This run uses the ASAP7 PDK with modified .lib files. The gates' delay, capacitance and power values were changed, so the results differ from those of the original ASAP7. The other PDK files (.lef, .gds, wire RC) are unchanged.

### src/rtl/excess3_pkg.sv
// Shared definitions for the Excess-3 receive path: packer FSM states and
// the code offset / legal code window.
package excess3_pkg;

  typedef enum logic {
    ACC   = 1'b0,
    STALL = 1'b1
  } state_e;

  localparam logic [3:0] E3_OFFSET = 4'd3;
  localparam logic [3:0] E3_MIN    = 4'd3;
  localparam logic [3:0] E3_MAX    = 4'd12;

endpackage

### src/rtl/excess3_digit_decode.sv
// Combinational Excess-3 digit decoder: code - 3 for legal codes, digit 0
// plus an invalid flag for codes outside 3..12.
module excess3_digit_decode
  import excess3_pkg::*;
(
  input  logic [3:0] code,
  output logic [3:0] bcd,
  output logic       invalid
);

  always_comb begin
    invalid = (code < E3_MIN) || (code > E3_MAX);
    bcd     = invalid ? 4'd0 : code - E3_OFFSET;
  end

endmodule

### src/rtl/excess3_to_bcd_packer.sv
// Streaming Excess-3 to BCD packer with an accumulator and an output register.
// Define EXCESS3_ERR_COUNT_EN to add the saturating err_count port.
module excess3_to_bcd_packer
  import excess3_pkg::*;
#(
  parameter int DIGITS = 4,
  localparam int CNT_W = $clog2(DIGITS + 1),
  localparam int BCD_W = 4 * DIGITS
) (
  input  logic             clk,
  input  logic             rst,
  input  logic             in_valid,
  output logic             in_ready,
  input  logic [3:0]       in_digit,
  input  logic             in_last,
  output logic             out_valid,
  input  logic             out_ready,
  output logic [BCD_W-1:0] out_bcd,
  output logic [CNT_W-1:0] out_count,
  output logic             out_err
`ifdef EXCESS3_ERR_COUNT_EN
  ,
  output logic [7:0]       err_count
`endif
);

  localparam logic [CNT_W-1:0] MAX_CNT = CNT_W'(DIGITS);

  state_e           state_q, state_d;
  logic [BCD_W-1:0] acc_q, acc_d;
  logic [CNT_W-1:0] cnt_q, cnt_d;
  logic             err_q, err_d;
  logic             out_valid_q, out_valid_d;
  logic [BCD_W-1:0] out_bcd_q, out_bcd_d;
  logic [CNT_W-1:0] out_count_q, out_count_d;
  logic             out_err_q, out_err_d;

  logic [3:0]       dec_bcd;
  logic             dec_invalid;
  logic [BCD_W+3:0] shifted;
  logic [BCD_W-1:0] next_acc;
  logic [CNT_W-1:0] next_cnt;
  logic             next_err;
  logic             accept, drain, complete;

  excess3_digit_decode u_decode (
    .code    (in_digit),
    .bcd     (dec_bcd),
    .invalid (dec_invalid)
  );

  always_comb begin
    shifted     = {acc_q, dec_bcd};
    next_acc    = shifted[BCD_W-1:0];
    next_cnt    = cnt_q + CNT_W'(1);
    next_err    = err_q | dec_invalid;
    accept      = in_valid && (state_q == ACC);
    drain       = out_valid_q && out_ready;
    complete    = accept && (in_last || (next_cnt == MAX_CNT));

    state_d     = state_q;
    acc_d       = acc_q;
    cnt_d       = cnt_q;
    err_d       = err_q;
    out_valid_d = out_valid_q && !drain;
    out_bcd_d   = out_bcd_q;
    out_count_d = out_count_q;
    out_err_d   = out_err_q;

    case (state_q)
      ACC: begin
        if (complete && (!out_valid_q || drain)) begin
          out_valid_d = 1'b1;
          out_bcd_d   = next_acc;
          out_count_d = next_cnt;
          out_err_d   = next_err;
          acc_d       = '0;
          cnt_d       = '0;
          err_d       = 1'b0;
        end else if (accept) begin
          // A completed word that cannot leave yet parks in the accumulator.
          acc_d = next_acc;
          cnt_d = next_cnt;
          err_d = next_err;
          if (complete) state_d = STALL;
        end
      end
      STALL: begin
        if (drain) begin
          out_valid_d = 1'b1;
          out_bcd_d   = acc_q;
          out_count_d = cnt_q;
          out_err_d   = err_q;
          acc_d       = '0;
          cnt_d       = '0;
          err_d       = 1'b0;
          state_d     = ACC;
        end
      end
      default: state_d = ACC;
    endcase
  end

  always_ff @(posedge clk) begin
    if (rst) begin
      state_q     <= ACC;
      acc_q       <= '0;
      cnt_q       <= '0;
      err_q       <= 1'b0;
      out_valid_q <= 1'b0;
      out_bcd_q   <= '0;
      out_count_q <= '0;
      out_err_q   <= 1'b0;
    end else begin
      state_q     <= state_d;
      acc_q       <= acc_d;
      cnt_q       <= cnt_d;
      err_q       <= err_d;
      out_valid_q <= out_valid_d;
      out_bcd_q   <= out_bcd_d;
      out_count_q <= out_count_d;
      out_err_q   <= out_err_d;
    end
  end

  assign in_ready  = (state_q == ACC);
  assign out_valid = out_valid_q;
  assign out_bcd   = out_bcd_q;
  assign out_count = out_count_q;
  assign out_err   = out_err_q;

`ifdef EXCESS3_ERR_COUNT_EN
  logic [7:0] err_cnt_q, err_cnt_d;

  always_comb begin
    err_cnt_d = err_cnt_q;
    if (accept && dec_invalid && (err_cnt_q != 8'hFF)) err_cnt_d = err_cnt_q + 8'd1;
  end

  always_ff @(posedge clk) begin
    if (rst) err_cnt_q <= 8'd0;
    else     err_cnt_q <= err_cnt_d;
  end

  assign err_count = err_cnt_q;
`endif

endmodule

### config.mk
export PLATFORM = asap7
export DESIGN_NAME = excess3_to_bcd_packer
export DESIGN_NICKNAME = d
export VERILOG_FILES = /design/src/rtl/excess3_pkg.sv /design/src/rtl/excess3_digit_decode.sv /design/src/rtl/excess3_to_bcd_packer.sv
export SDC_FILE = /design/constraint.sdc
export NUM_CORES = 1
export LEC_CHECK = 0
export BC_NLDM_LIB_FILES = /design/modified/asap7sc7p5t_AO_RVT_FF_nldm_211120.lib /design/modified/asap7sc7p5t_INVBUF_RVT_FF_nldm_220122.lib /design/modified/asap7sc7p5t_OA_RVT_FF_nldm_211120.lib /design/modified/asap7sc7p5t_SIMPLE_RVT_FF_nldm_211120.lib /design/modified/asap7sc7p5t_SEQ_RVT_FF_nldm_220123.lib
export BUFFER_PORTS_ARGS = -buffer_cell BUFx2_ASAP7_75t_R
export CORE_ASPECT_RATIO = 0.6
export CORE_MARGIN = 1
export CORE_UTILIZATION = 53
export CORNER = BC
export DETAILED_ROUTE_END_ITERATION = 8
export GPL_TIMING_DRIVEN = 1
export PLACE_DENSITY = 0.72
export SYNTH_ARGS = -nofsm -noshare
export SYNTH_HDL_FRONTEND = slang
export SYNTH_HIERARCHICAL = 1
export SYNTH_MINIMUM_KEEP_SIZE = 0
export SYNTH_SLANG_ARGS = --single-unit
### constraint.sdc
# times in ps, capacitances in fF
create_clock -name clk -period 270 [get_ports clk]
set_input_delay 40.5 -clock clk [delete_from_list [all_inputs] [get_ports clk]]
set_output_delay 40.5 -clock clk [all_outputs]
set_load 1 [all_outputs]
### asap7_excerpts/config.mk
# Some lines of asap7/config.mk
# A value set with ?= is a default, which the design's own settings replace.
export DONT_USE_CELLS          = *x1p*_ASAP7* *xp*_ASAP7*
export DONT_USE_CELLS          += SDF* ICG*
export PLACE_DENSITY ?= 0.60
export MIN_ROUTING_LAYER       ?= M2
export MIN_CLK_ROUTING_LAYER   ?= M4
export MAX_ROUTING_LAYER       ?= M7
### asap7_excerpts/tech.lef
# Some lines of asap7/lef/asap7_tech_1x_201209.lef
LAYER M1
  TYPE ROUTING ;
  DIRECTION VERTICAL ;
  PITCH 0.036 ;
  WIDTH 0.018 ;
END M1
LAYER M2
  TYPE ROUTING ;
  DIRECTION HORIZONTAL ;
  WIDTH 0.018 ;
  PITCH 0.045 0.036 ;
END M2
LAYER M3
  TYPE ROUTING ;
  DIRECTION VERTICAL ;
  PITCH 0.036 ;
  WIDTH 0.018 ;
END M3
LAYER M4
  TYPE ROUTING ;
  DIRECTION HORIZONTAL ;
  PITCH 0.048 ;
  WIDTH 0.024 ;
END M4
LAYER M5
  TYPE ROUTING ;
  DIRECTION VERTICAL ;
  PITCH 0.048 ;
  WIDTH 0.024 ;
END M5
LAYER M6
  TYPE ROUTING ;
  DIRECTION HORIZONTAL ;
  PITCH 0.064 ;
  WIDTH 0.032 ;
END M6
LAYER M7
  TYPE ROUTING ;
  DIRECTION VERTICAL ;
  PITCH 0.064 ;
  WIDTH 0.032 ;
  TYPE ROUTING ;
  DIRECTION VERTICAL ;
END M7
# Some lines of asap7/lef/asap7sc7p5t_28_R_1x_220121a.lef
SITE asap7sc7p5t
  CLASS CORE ;
  SIZE 0.054 BY 0.270 ;
END asap7sc7p5t
### asap7_excerpts/setRC.tcl
# Some lines of asap7/setRC.tcl
# kohm/um and fF/um, for estimates until the routed wires are extracted.
set_layer_rc -layer M2 -resistance 4.62311E-02 -capacitance 1.84542E-01
set_layer_rc -layer M3 -resistance 3.63251E-02 -capacitance 1.53955E-01
set_layer_rc -layer M4 -resistance 2.03083E-02 -capacitance 1.89434E-01
set_layer_rc -layer M5 -resistance 1.93005E-02 -capacitance 1.71593E-01
set_layer_rc -layer M6 -resistance 1.18619E-02 -capacitance 1.76146E-01
set_layer_rc -layer M7 -resistance 1.25311E-02 -capacitance 1.47030E-01
set_wire_rc -signal -resistance 3.23151E-02 -capacitance 1.73323E-01
set_wire_rc -clock -resistance 5.13971E-02 -capacitance 1.44549E-01
### asap7_excerpts/modified/cells.lib
/* Modified .lib (not the original ASAP7 values) */
/* Excerpt of the modified library that the flow read. Cells: for some kinds of gate, the type with
   the most total area after synthesis. It also covers part of the worst setup path after layout.
   Delay tables are given for some arcs of that path, cut to the rows and columns near its slews and
   loads. The other tables are samples, cut to their first index points. Units and nominal
   conditions, the same in each file, are given once. Other cells, attributes and tables are
   omitted. */
/* /design/modified/asap7sc7p5t_AO_RVT_FF_nldm_211120.lib (modified) */
library (asap7sc7p5t_AO_RVT_FF_nldm_211120) {
  delay_model : table_lookup;
  capacitive_load_unit (1,ff);
  leakage_power_unit : "1pW";
  time_unit : "1ps";
  voltage_unit : "1V";
  input_threshold_pct_fall : 50;
  input_threshold_pct_rise : 50;
  nom_voltage : 0.77;
  output_threshold_pct_fall : 50;
  output_threshold_pct_rise : 50;
  slew_lower_threshold_pct_fall : 10;
  slew_lower_threshold_pct_rise : 10;
  slew_upper_threshold_pct_fall : 90;
  slew_upper_threshold_pct_rise : 90;
  lu_table_template (delay_template_7x7_x1) {
    variable_1 : input_net_transition;
    variable_2 : total_output_net_capacitance;
  }
  power_lut_template (power_template_7x7_x1) {
    variable_1 : input_transition_time;
    variable_2 : total_output_net_capacitance;
  }
  cell (AO21x1_ASAP7_75t_R) {
    area : 0.08748;
    leakage_power () {
      value : 109.08;
    }
    pin (Y) {
      direction : output;
      function : "(A1 * A2) + (B)";
      max_capacitance : 46.08;
      internal_power () {
        related_pin : "B";
        when : "(!A1 * !A2)";
        rise_power (power_template_7x7_x1) {
          index_1 ("5, 10");
          index_2 ("0.72, 1.44, 2.88");
          values ( \
            "0.103387, 0.108251, 0.112469", \
            "0.0984231, 0.102425, 0.106791" \
          );
        }
      }
    }
    pin (A1) {
      direction : input;
      capacitance : 0.576607;
    }
    pin (A2) {
      direction : input;
      capacitance : 0.589781;
    }
    pin (B) {
      direction : input;
      capacitance : 0.590051;
    }
  }
  cell (AO21x2_ASAP7_75t_R) {
    area : 0.10206;
    pin (Y) {
      direction : output;
      function : "(A1 * A2) + (B)";
      max_capacitance : 92.16;
      timing () {
        related_pin : "A1";
        timing_sense : positive_unate;
        timing_type : combinational;
        cell_rise (delay_template_7x7_x1) {
          index_1 ("40, 80");
          index_2 ("2.88, 5.76");
          values ( \
            "23.4619, 28.0407", \
            "27.255, 31.8838" \
          );
        }
      }
    }
    pin (A1) {
      direction : input;
      capacitance : 0.576261;
    }
    pin (A2) {
      direction : input;
      capacitance : 0.591069;
    }
    pin (B) {
      direction : input;
      capacitance : 0.591304;
    }
  }
}
/* /design/modified/asap7sc7p5t_INVBUF_RVT_FF_nldm_220122.lib (modified) */
library (asap7sc7p5t_INVBUF_RVT_FF_nldm_211120) {
  lu_table_template (delay_template_7x7_x1) {
    variable_1 : input_net_transition;
    variable_2 : total_output_net_capacitance;
  }
  cell (BUFx2_ASAP7_75t_R) {
    area : 0.0729;
    leakage_power () {
      value : 80.8901;
    }
    pin (Y) {
      direction : output;
      function : "A";
      max_capacitance : 92.16;
      timing () {
        related_pin : "A";
        timing_sense : positive_unate;
        timing_type : combinational;
        cell_rise (delay_template_7x7_x1) {
          index_1 ("5, 10");
          index_2 ("1.44, 2.88, 5.76");
          values ( \
            "16.2979, 19.2352, 24.4436", \
            "18.2563, 21.186, 26.3976" \
          );
        }
      }
    }
    pin (A) {
      direction : input;
      capacitance : 0.536649;
    }
  }
  cell (INVx1_ASAP7_75t_R) {
    area : 0.04374;
    leakage_power () {
      value : 30.0069;
    }
    pin (Y) {
      direction : output;
      function : "!A";
      max_capacitance : 46.08;
      timing () {
        related_pin : "A";
        timing_sense : negative_unate;
        timing_type : combinational;
        cell_rise (delay_template_7x7_x1) {
          index_1 ("5, 10, 20");
          index_2 ("0.72, 1.44");
          values ( \
            "6.33211, 8.73981", \
            "8.13408, 10.7901", \
            "10.6842, 14.2122" \
          );
        }
      }
    }
    pin (A) {
      direction : input;
      capacitance : 0.670042;
    }
  }
}
/* /design/modified/asap7sc7p5t_OA_RVT_FF_nldm_211120.lib (modified) */
library (asap7sc7p5t_OA_RVT_FF_nldm_211120) {
  lu_table_template (delay_template_7x7_x1) {
    variable_1 : input_net_transition;
    variable_2 : total_output_net_capacitance;
  }
  power_lut_template (power_template_7x7_x1) {
    variable_1 : input_transition_time;
    variable_2 : total_output_net_capacitance;
  }
  cell (OA211x2_ASAP7_75t_R) {
    area : 0.11664;
    leakage_power () {
      value : 96.6856;
    }
    pin (Y) {
      direction : output;
      function : "(A1 * B * C) + (A2 * B * C)";
      max_capacitance : 92.16;
      internal_power () {
        related_pin : "C";
        when : "(!A1 * A2 * B)";
        rise_power (power_template_7x7_x1) {
          index_1 ("5, 10, 20");
          index_2 ("1.44, 2.88, 5.76");
          values ( \
            "0.193497, 0.198555, 0.206341", \
            "0.191702, 0.19659, 0.204442", \
            "0.189475, 0.193604, 0.196012" \
          );
        }
      }
    }
    pin (A1) {
      direction : input;
      capacitance : 0.573636;
    }
    pin (A2) {
      direction : input;
      capacitance : 0.604644;
    }
    pin (B) {
      direction : input;
      capacitance : 0.463238;
    }
    pin (C) {
      direction : input;
      capacitance : 0.474097;
    }
  }
  cell (OAI21x1_ASAP7_75t_R) {
    area : 0.11664;
    pin (Y) {
      direction : output;
      function : "(!A1 * !A2) + (!B)";
      max_capacitance : 46.08;
      timing () {
        related_pin : "A1";
        timing_sense : negative_unate;
        timing_type : combinational;
        cell_rise (delay_template_7x7_x1) {
          index_1 ("40, 80, 160");
          index_2 ("0.72, 1.44, 2.88");
          values ( \
            "13.4018, 16.1021, 20.6519", \
            "17.7135, 21.205, 27.1509", \
            "24.3288, 28.7226, 36.1651" \
          );
        }
      }
    }
    pin (A1) {
      direction : input;
      capacitance : 1.31356;
    }
    pin (A2) {
      direction : input;
      capacitance : 1.14366;
    }
    pin (B) {
      direction : input;
      capacitance : 1.46162;
    }
  }
}
/* /design/modified/asap7sc7p5t_SIMPLE_RVT_FF_nldm_211120.lib (modified) */
library (asap7sc7p5t_SIMPLE_RVT_FF_nldm_250407) {
  lu_table_template (delay_template_7x7) {
    variable_1 : input_net_transition;
    variable_2 : total_output_net_capacitance;
  }
  cell (AND2x2_ASAP7_75t_R) {
    area : 0.08748;
    cell_leakage_power : 95.959;
    leakage_power () {
      value : 95.959;
    }
    pin (Y) {
      direction : output;
      function : "(A * B)";
      max_capacitance : 92.16;
      timing () {
        related_pin : "A";
        timing_sense : positive_unate;
        timing_type : combinational;
        cell_rise (delay_template_7x7) {
          index_1 ("5, 10, 20");
          index_2 ("1.44, 2.88, 5.76");
          values ( \
            "13.6336, 15.9681, 19.9951", \
            "14.5436, 16.8759, 20.8976", \
            "16.1677, 18.5123, 22.5459" \
          );
        }
      }
    }
    pin (A) {
      direction : input;
      capacitance : 0.531595;
    }
    pin (B) {
      direction : input;
      capacitance : 0.54239;
    }
  }
  cell (NAND2x1_ASAP7_75t_R) {
    area : 0.08748;
    cell_leakage_power : 75.2135;
    leakage_power () {
      value : 75.2135;
    }
    pin (Y) {
      direction : output;
      function : "(!A) + (!B)";
      max_capacitance : 46.08;
      timing () {
        related_pin : "A";
        timing_sense : negative_unate;
        timing_type : combinational;
        cell_rise (delay_template_7x7) {
          index_1 ("40, 80, 160");
          index_2 ("0.72, 1.44, 2.88");
          values ( \
            "20.6156, 24.4657, 31.0996", \
            "28.2839, 33.334, 42.0714", \
            "39.9068, 46.6091, 58.1121" \
          );
        }
      }
    }
    pin (A) {
      direction : input;
      capacitance : 1.13293;
    }
    pin (B) {
      direction : input;
      capacitance : 1.13458;
    }
  }
  cell (NOR2x1_ASAP7_75t_R) {
    area : 0.08748;
    cell_leakage_power : 55.0475;
    leakage_power () {
      value : 55.0475;
    }
    pin (Y) {
      direction : output;
      function : "(!A * !B)";
      max_capacitance : 46.08;
    }
    pin (A) {
      direction : input;
      capacitance : 1.30733;
    }
    pin (B) {
      direction : input;
      capacitance : 1.32503;
    }
  }
  cell (NOR2x2_ASAP7_75t_R) {
    area : 0.1458;
    pin (Y) {
      direction : output;
      function : "(!A * !B)";
      max_capacitance : 92.16;
      timing () {
        related_pin : "A";
        timing_sense : negative_unate;
        timing_type : combinational;
        cell_fall (delay_template_7x7) {
          index_1 ("5, 10, 20");
          index_2 ("23.04, 46.08, 92.16");
          values ( \
            "45.7349, 83.6005, 159.233", \
            "47.9978, 85.8484, 161.51", \
            "52.5193, 90.4408, 166.061" \
          );
        }
      }
    }
    pin (A) {
      direction : input;
      capacitance : 2.52997;
    }
    pin (B) {
      direction : input;
      capacitance : 2.6719;
    }
  }
  cell (OR2x2_ASAP7_75t_R) {
    area : 0.08748;
    cell_leakage_power : 70.4873;
    leakage_power () {
      value : 70.4873;
    }
    pin (Y) {
      direction : output;
      function : "(A) + (B)";
      max_capacitance : 92.16;
      timing () {
        related_pin : "A";
        timing_sense : positive_unate;
        timing_type : combinational;
        cell_rise (delay_template_7x7) {
          index_1 ("5, 10");
          index_2 ("1.44, 2.88");
          values ( \
            "14.9979, 17.4709", \
            "16.6366, 19.1033" \
          );
        }
      }
    }
    pin (A) {
      direction : input;
      capacitance : 0.470778;
    }
    pin (B) {
      direction : input;
      capacitance : 0.469074;
    }
  }
  cell (XNOR2x2_ASAP7_75t_R) {
    area : 0.16038;
    cell_leakage_power : 109.599;
    leakage_power () {
      value : 109.599;
    }
    pin (Y) {
      direction : output;
      function : "(A * B) + (!A * !B)";
      max_capacitance : 92.16;
      timing () {
        related_pin : "A";
        timing_sense : non_unate;
        timing_type : combinational;
        cell_rise (delay_template_7x7) {
          index_1 ("5, 10");
          index_2 ("1.44, 2.88, 5.76");
          values ( \
            "27.9927, 31.0536, 36.5492", \
            "29.5524, 32.6207, 38.1108" \
          );
        }
      }
    }
    pin (A) {
      direction : input;
      capacitance : 0.984838;
    }
    pin (B) {
      direction : input;
      capacitance : 0.923049;
    }
  }
}
/* /design/modified/asap7sc7p5t_SEQ_RVT_FF_nldm_220123.lib (modified) */
library (asap7sc7p5t_SEQ_RVT_FF_nldm_220123) {
  lu_table_template (delay_template_7x7) {
    variable_1 : input_net_transition;
    variable_2 : total_output_net_capacitance;
  }
  power_lut_template (passive_power_template_7x1) {
    variable_1 : input_transition_time;
  }
  cell (DFFHQNx1_ASAP7_75t_R) {
    area : 0.2916;
    leakage_power () {
      value : 156.726;
    }
    pin (QN) {
      direction : output;
      function : "IQN";
      max_capacitance : 46.08;
      timing () {
        related_pin : "CLK";
        timing_sense : non_unate;
        timing_type : rising_edge;
        cell_fall (delay_template_7x7) {
          index_1 ("40, 80");
          index_2 ("5.76, 11.52");
          values ( \
            "79.6776, 99.7822", \
            "86.7205, 106.803" \
          );
        }
      }
    }
    pin (CLK) {
      direction : input;
      capacitance : 0.647292;
      internal_power () {
        when : "(!D * !QN)";
        fall_power (passive_power_template_7x1) {
          index_1 ("5, 10");
          values ( \
            "0.598549, 0.593718" \
          );
        }
      }
    }
    pin (D) {
      direction : input;
      capacitance : 0.770474;
    }
    ff (IQN,IQNN) {
      clocked_on : "CLK";
      next_state : "!D";
    }
  }
}
(results with the modified .lib)
# After elaboration in Yosys (flattened, before gate mapping)
# Index checks and enable logic that the tools add are counted.
# word_totals
ff_bits	42
input_bits	9
output_inout_bits	22
wordCells	60
# classes
n_addsub	2
n_lt_le_gt_ge	2
eq_ne	4
muxes	30
n_bitwise	2
reduce_logical	12
# ops
cell	count
two-way mux 16 bit	5
case mux 16 bit (2 select lines)	2
two-way mux 3 bit	5
case mux 3 bit (2 select lines)	2
two-way mux 1 bit	11
case mux 1 bit (2 select lines)	4
logical AND 1 bit	5
> comparator 4 bit (second input constant)	1
< comparator 4 x 2 -> 1 bit (second input constant)	1
two-way mux 4 bit	1
inequality test 2 x 1 -> 1 bit (second input constant)	2
AND reduction 2 bit	2
subtractor 4 x 2 -> 4 bit (second input constant)	1
adder 3 x 1 -> 3 bit (second input constant)	1
== test 3 bit (second input constant)	1
logical OR 1 bit	3
inequality test 3 x 1 -> 1 bit (second input constant)	1
logical NOT 1 bit	2
inverter 1 bit	1
bitwise OR 1 bit	1

# Depth between registers and ports, before layout
# depth
depth_word	8
mapped_depth	7

# Cells and area by module
# The synthesis kept the hierarchy.
# modules_own_cells
module	instances	cells_each	area_each_um2	seq_area_each_um2
excess3_to_bcd_packer	1	233	30.793	12.247
excess3_digit_decode	1	18	1.837	0.000

# Worst setup path before layout
# Ideal clock, no wire load.
# synth_timing
path_type	reg2reg
start	reg out_valid_q (netlist: out_valid)
end	reg out_count_q[1] (netlist: out_count[1])
setup_time_ps	19.3
arrival_ps	194.4
path_slack_ps	56.4
stages_incl_launch_ff	6
n_path_buf	1
cell_sequence	DFFHQNx1 -> NOR2x2 -> AO21x2 -> BUFx2 -> OR5x1 -> OAI21x1
# synth_via
elab_chain_cells	5
# synth_rtl
element	line_no	text
from (decl)	excess3_to_bcd_packer.sv:33	logic out_valid_q, out_valid_d;
from (signal assigned)	excess3_to_bcd_packer.sv:119	out_valid_q <= out_valid_d;
logical NOT 1 bit or logical AND 1 bit (tied branches)	excess3_to_bcd_packer.sv:72, excess3_to_bcd_packer.sv:58	
logical OR 1 bit	excess3_to_bcd_packer.sv:72	if (complete && (!out_valid_q || drain)) begin
logical AND 1 bit	excess3_to_bcd_packer.sv:72	
inequality test 2 x 1 -> 1 bit (no line)	-	
AND reduction 2 bit (no line) (*)	-	
to (signal assigned)	excess3_to_bcd_packer.sv:121	out_count_q <= out_count_d;
to (decl)	excess3_to_bcd_packer.sv:35	logic [CNT_W-1:0] out_count_q, out_count_d;
# Mark *: on every way between the ends. The rest lies on a longest branch, timed or not.
# A chain may end at the register's enable or synchronous reset.

# Worst setup path after layout
# layout_timing
start	reg state_q
end	reg out_bcd_q[14] (netlist: out_bcd[14])
# layout_via
elab_chain_cells	6
# layout_rtl
element	line_no	text
from (decl)	excess3_to_bcd_packer.sv:29	state_e state_q, state_d;
from (signal assigned)	excess3_to_bcd_packer.sv:115	state_q <= state_d;
inverter 1 bit	-	
logical AND 1 bit	excess3_to_bcd_packer.sv:57	accept = in_valid && (state_q == ACC);
logical AND 1 bit	excess3_to_bcd_packer.sv:59	complete = accept && (in_last || (next_cnt == MAX_CNT));
logical AND 1 bit	excess3_to_bcd_packer.sv:72	
inequality test 2 x 1 -> 1 bit (no line)	-	
AND reduction 2 bit (no line)	-	
to (signal assigned)	excess3_to_bcd_packer.sv:120	out_bcd_q <= out_bcd_d;
to (decl)	excess3_to_bcd_packer.sv:34	logic [BCD_W-1:0] out_bcd_q, out_bcd_d;
# Several ways; a longest one is shown, not always the timed one.

# Cells and area after synthesis, for the excerpt's cell types
# synth_cell_usage
cell_type	count	total_area_um2
DFFHQNx1	42	12.247
OA211x2	15	1.750
AO21x1	19	1.662
INVx1	34	1.487
AND2x2	16	1.400
OAI21x1	12	1.400
OR2x2	16	1.400
NAND2x1	10	0.875
BUFx2	10	0.729
NOR2x1	5	0.437
NOR2x2	2	0.292
AO21x2	2	0.204
XNOR2x2	1	0.160
other types (21)	67	8.588
total	251	32.630

# Worst setup path after layout, arc by arc
# With extracted wires. A load is pins plus wire; the timer also models wire resistance, so a delay can differ from the table's value at that load.
# layout_path_start
path_type	reg2reg
launch_clk_at_ps	54.1
# layout_arcs
cell_type	pins	edges	input_wire_delay_ps	in_slew_ps	fanout	load_cap_fF	cell_delay_ps
DFFHQNx1	CLK -> QN	rise -> fall	0.0	42.6	12	9.54	93.0
NAND2x1	A -> Y	fall -> rise	0.7	80.0	4	2.74	41.2
AO21x2	A1 -> Y	rise -> rise	0.3	46.2	2	3.25	24.5
NOR2x2	A -> Y	rise -> fall	0.2	15.0	20	24.13	49.4
OAI21x1	A1 -> Y	fall -> rise	6.8	100.3	1	0.94	20.5
# layout_path_end
arrival_ps	290.7
t_required_ps	309.9
path_slack_ps	19.2

(results with the modified .lib)
==> impl.org <==
** Run status
- Status :: finished clean

** STA
- Summed over all failing endpoints, the final setup total negative slack is 0 ps.
- The clock period could shrink to 251 ps.
- Final number of setup-violating endpoints :: 0
- Headroom to the max-slew limit :: about 65%
- Hold Violations, Final :: 0
- Actual transition at the worst max-transition pin :: 113 ps
- Pins over their slew limit :: 0
- In the finished design, the share of the clock period the worst path needs comes to 92.9%.
- Setup repair after global routing left no endpoint under its margin.
- The clock arrives with 5.29 ps of skew.
- Derived from the worst setup path, the maximum achievable clock frequency is 3990 MHz.

** Setup path
- On the worst path, the slowest cell contributes a delay of 93 ps.
- Along the worst path, the maximum fanout reaches 20.
- Worst path required time :: roughly 310 ps
- Crit path buf inv count :: 0
- The slowest stage of the critical path is the DFFHQNx1 cell.
- Cells along the critical path :: NAND2x1 > AO21x2 > NOR2x2 > OAI21x1
- For flop-to-flop paths, the worst setup slack is 19 ps.
- Kind of end point of the critical path :: flop
- The worst setup path is of the flop to flop kind.
- At the worst endpoint, the arrival time is 291 ps.
- Gate family responsible for the most delay along the worst path :: flip-flops
- The worst setup path is launched from a flop.

** Route
- Post-detailed-route wirelength per cell :: about 1.7 um
- Wire length reported by the detailed router :: 538 um
- Vias :: 2118
- M3 Routed Length :: 233 um
- Amount of wire on M4 after detailed routing :: 49 um
- After detailed routing, the wire length on M2 is 243 um.
- # DRC :: 0
- First-pass DRT Iterations :: 4
- Dividing the detail-routed via count by the number of cells gives 6.64.
- Antenna Nets Post-Route :: 0
- The first routing iteration left 44 violations.

** Power and ir drop
- Leak Pwr :: 0.0218 uW
- After layout, the design draws a total of 411 uW.
- Worst supply voltage drop on vdd :: 0.00488 V
- Power density over the cells :: 11600 nW/um^2

** Clocking
- The number of gates resized after CTS was 0.
- Post-CTS timing repair inserted 0 buffers for setup.
- Clock tree synthesis selected as its root buffer the cell BUFx2.
- At the later pin of the worst-skew pair, clock insertion delay measures 54 ps.
- CTS tree :: built
- Clk sink count :: 42
- The H-tree was split into 2 levels.
- In this run the deepest clock path goes through 2 buffers.
- In this run, CTS created clock tree buffers numbering 5.
- Clock-pin slew was measured on the worst setup and hold paths at between 40 and 50 ps.

** Logic synthesis
- The biggest area contributor in the post-synthesis netlist is DFFHQNx1.
- List of most frequent post-synthesis cells :: DFFHQNx1, INVx1, AO21x1
- Sequential area share after synthesis :: roughly 38%
- Most instantiated library cell after synthesis :: DFFHQNx1
- Ranked by total cell area, the synthesized netlist is headed by DFFHQNx1, OAI22x1, OA211x2.
- Counting every net in the synthesized netlist gives 260.
- Summing every instance area after synthesis gives 32.6 um^2.
- Synthesis handed over a netlist of 251 instances.
- The synthesized design contains 42 register bits.
- The synthesized netlist contains 34 unique library cells.
- Among all flip-flop cells after synthesis, the most frequent one is DFFHQNx1.
- Yosys printed 33 warnings.
- Summed over its instances, the top area cell type makes up 37.5% of the synthesized netlist area.
- Average footprint of a synthesized cell :: ~0.13 um^2
- Synth async-reset ratio :: 0%

** Place
- DPL Wire Length :: 398 um
- Number of I/O port buffers :: 30
- Routability Congestion :: 0.486

** Die
- The initial utilization of the core area, before any placement, comes to 54.4%.
- Number of rows in the core area :: 22
- The core region is roughly 60 um^2.
- Pin placement for this block handled 31 I/O pins.
- From left edge to right edge, the die measures 12.1 um.
- DIE AREA :: 98.0 um^2
- From bottom edge to top edge, the die measures 8.08 um.

** GRT
- Wire length of the first global-routing pass :: 897 um
- Global routing used 6.92% of the available tracks across all layers.
- Entering global routing, the biggest net connects 26 pins.
- Summed over all layers, the global routing overflow is 0.
- Vias in the first global route :: approximately 2000

** Cells and area
- Final antenna diode count :: 0
- Fillers :: about 330
- Post-layout net count :: 283
- Relative to the synthesized area, the layout overhead comes to 8.36%.
- Share of post-route cells with drive strength above 1 :: 43.6%

** Min path
- The min-delay analysis places its worst path in the category primary input to flop.

** Job
- Max Cap Violations :: 0
## metrics by stage
stage / utilization, % / instances / instance area (um^2) / hold WS [ps] / worst slack [ps]
floorplan: - / 251 / 32.6 / 40.1 / 56.4
global placement: 57.4 / 310 / 34.4 / 45.0 / 25.2
finish: 58.9 / 319 / 35.4 / 2.36 / 19.2
CTS: 58.9 / 319 / 35.4 / 1.50 / 20.8
detailed placement: 57.4 / 310 / 34.4 / 45.1 / 18.9
global route: 58.9 / 319 / 35.4 / 0.108 / 11.2
## cell usage in the layout, fill, tap and decap left out, drive strengths merged, types with 2 or more instances in the layout
master / instances
OR3: 2
OR4: 9
OAI22: 12
OR2: 16
NAND2: 10
INV: 37
NOR2: 7
AOI211: 5
OA211: 15
OAI21: 12
AO32: 4
OA21: 12
AND2: 16
AO21: 21
AND4: 2
OR5: 2
DFFHQN: 42
BUF: 43
## metal layers
layer  GRT usage, %  part of all wire, %  up-vias
M7                0                    0        -
M6                0                    0        0
M5             1.83                  2.2        0
M4             2.76                  9.1       19
M3             12.0                   43      107
M2             17.4                   45     1089
M1                -                    -      903
## final cells by class
type | count | area [um^2] | area share [%]
clock buffer | 6 | 0.481 | 1.36
clock inverter | 2 | 0.394 | 1.11
inverter | 36 | 1.60 | 4.54
multi-input combinational | 152 | 16.6 | 46.8
sequential | 42 | 12.2 | 34.6
tap | 44 | 1.28 | 3.63
timing repair buffer | 37 | 2.78 | 7.88
## worst paths after layout
kind / from / end / depth (start not counted)
setup reg to reg: state_q$_SDFF_PP0_ / out_bcd[14]$_SDFFE_PP0P_ / 4
setup / recovery: state_q$_SDFF_PP0_ / out_bcd[14]$_SDFFE_PP0P_ / 4
hold reg to reg: acc_q[3]$_SDFFE_PP0P_ / acc_q[7]$_SDFFE_PP0P_ / 1
hold / removal: out_ready / state_q$_SDFF_PP0_ / 2
## sequential cells by signal (all words and copies together), names as in the netlist
signal     flops
acc_q         16
out_count      3
out_err        1
state_q        1
err_q          1
cnt_q          3
out_bcd       16
out_valid      1
## worst reg2reg max path, stage by stage, from the launching register on
cell      delay [ps]
DFFHQNx1          93
NAND2x1           42
AO21x2            25
NOR2x2            50
OAI21x1           27
## logic make-up after synthesis
logic type | Yosys count | synth area share, %
AO/OA/AOI/OAI | 85 | 31.1
XOR/XNOR | 2 | 0.983
flip-flops | 42 | 37.5
buffers and inverters | 57 | 11.7
AND/OR/NAND/NOR | 65 | 18.7
## where the power goes
group          leakage [uW]  total [uW]  switching [uW]  internal (uW)
Sequential          0.00718         205            5.39            200
Clock              0.000425         136            94.2           41.7
Combinational        0.0142        69.7            41.8           27.9
Total                0.0218         411             141            269
## timing repair
item	4_1_cts	5_1_grt
hold buffers	1	0
endpoints found under the hold margin	1	0
setup endpoints to repair	0	0
(Power assumes the default switching activity.)
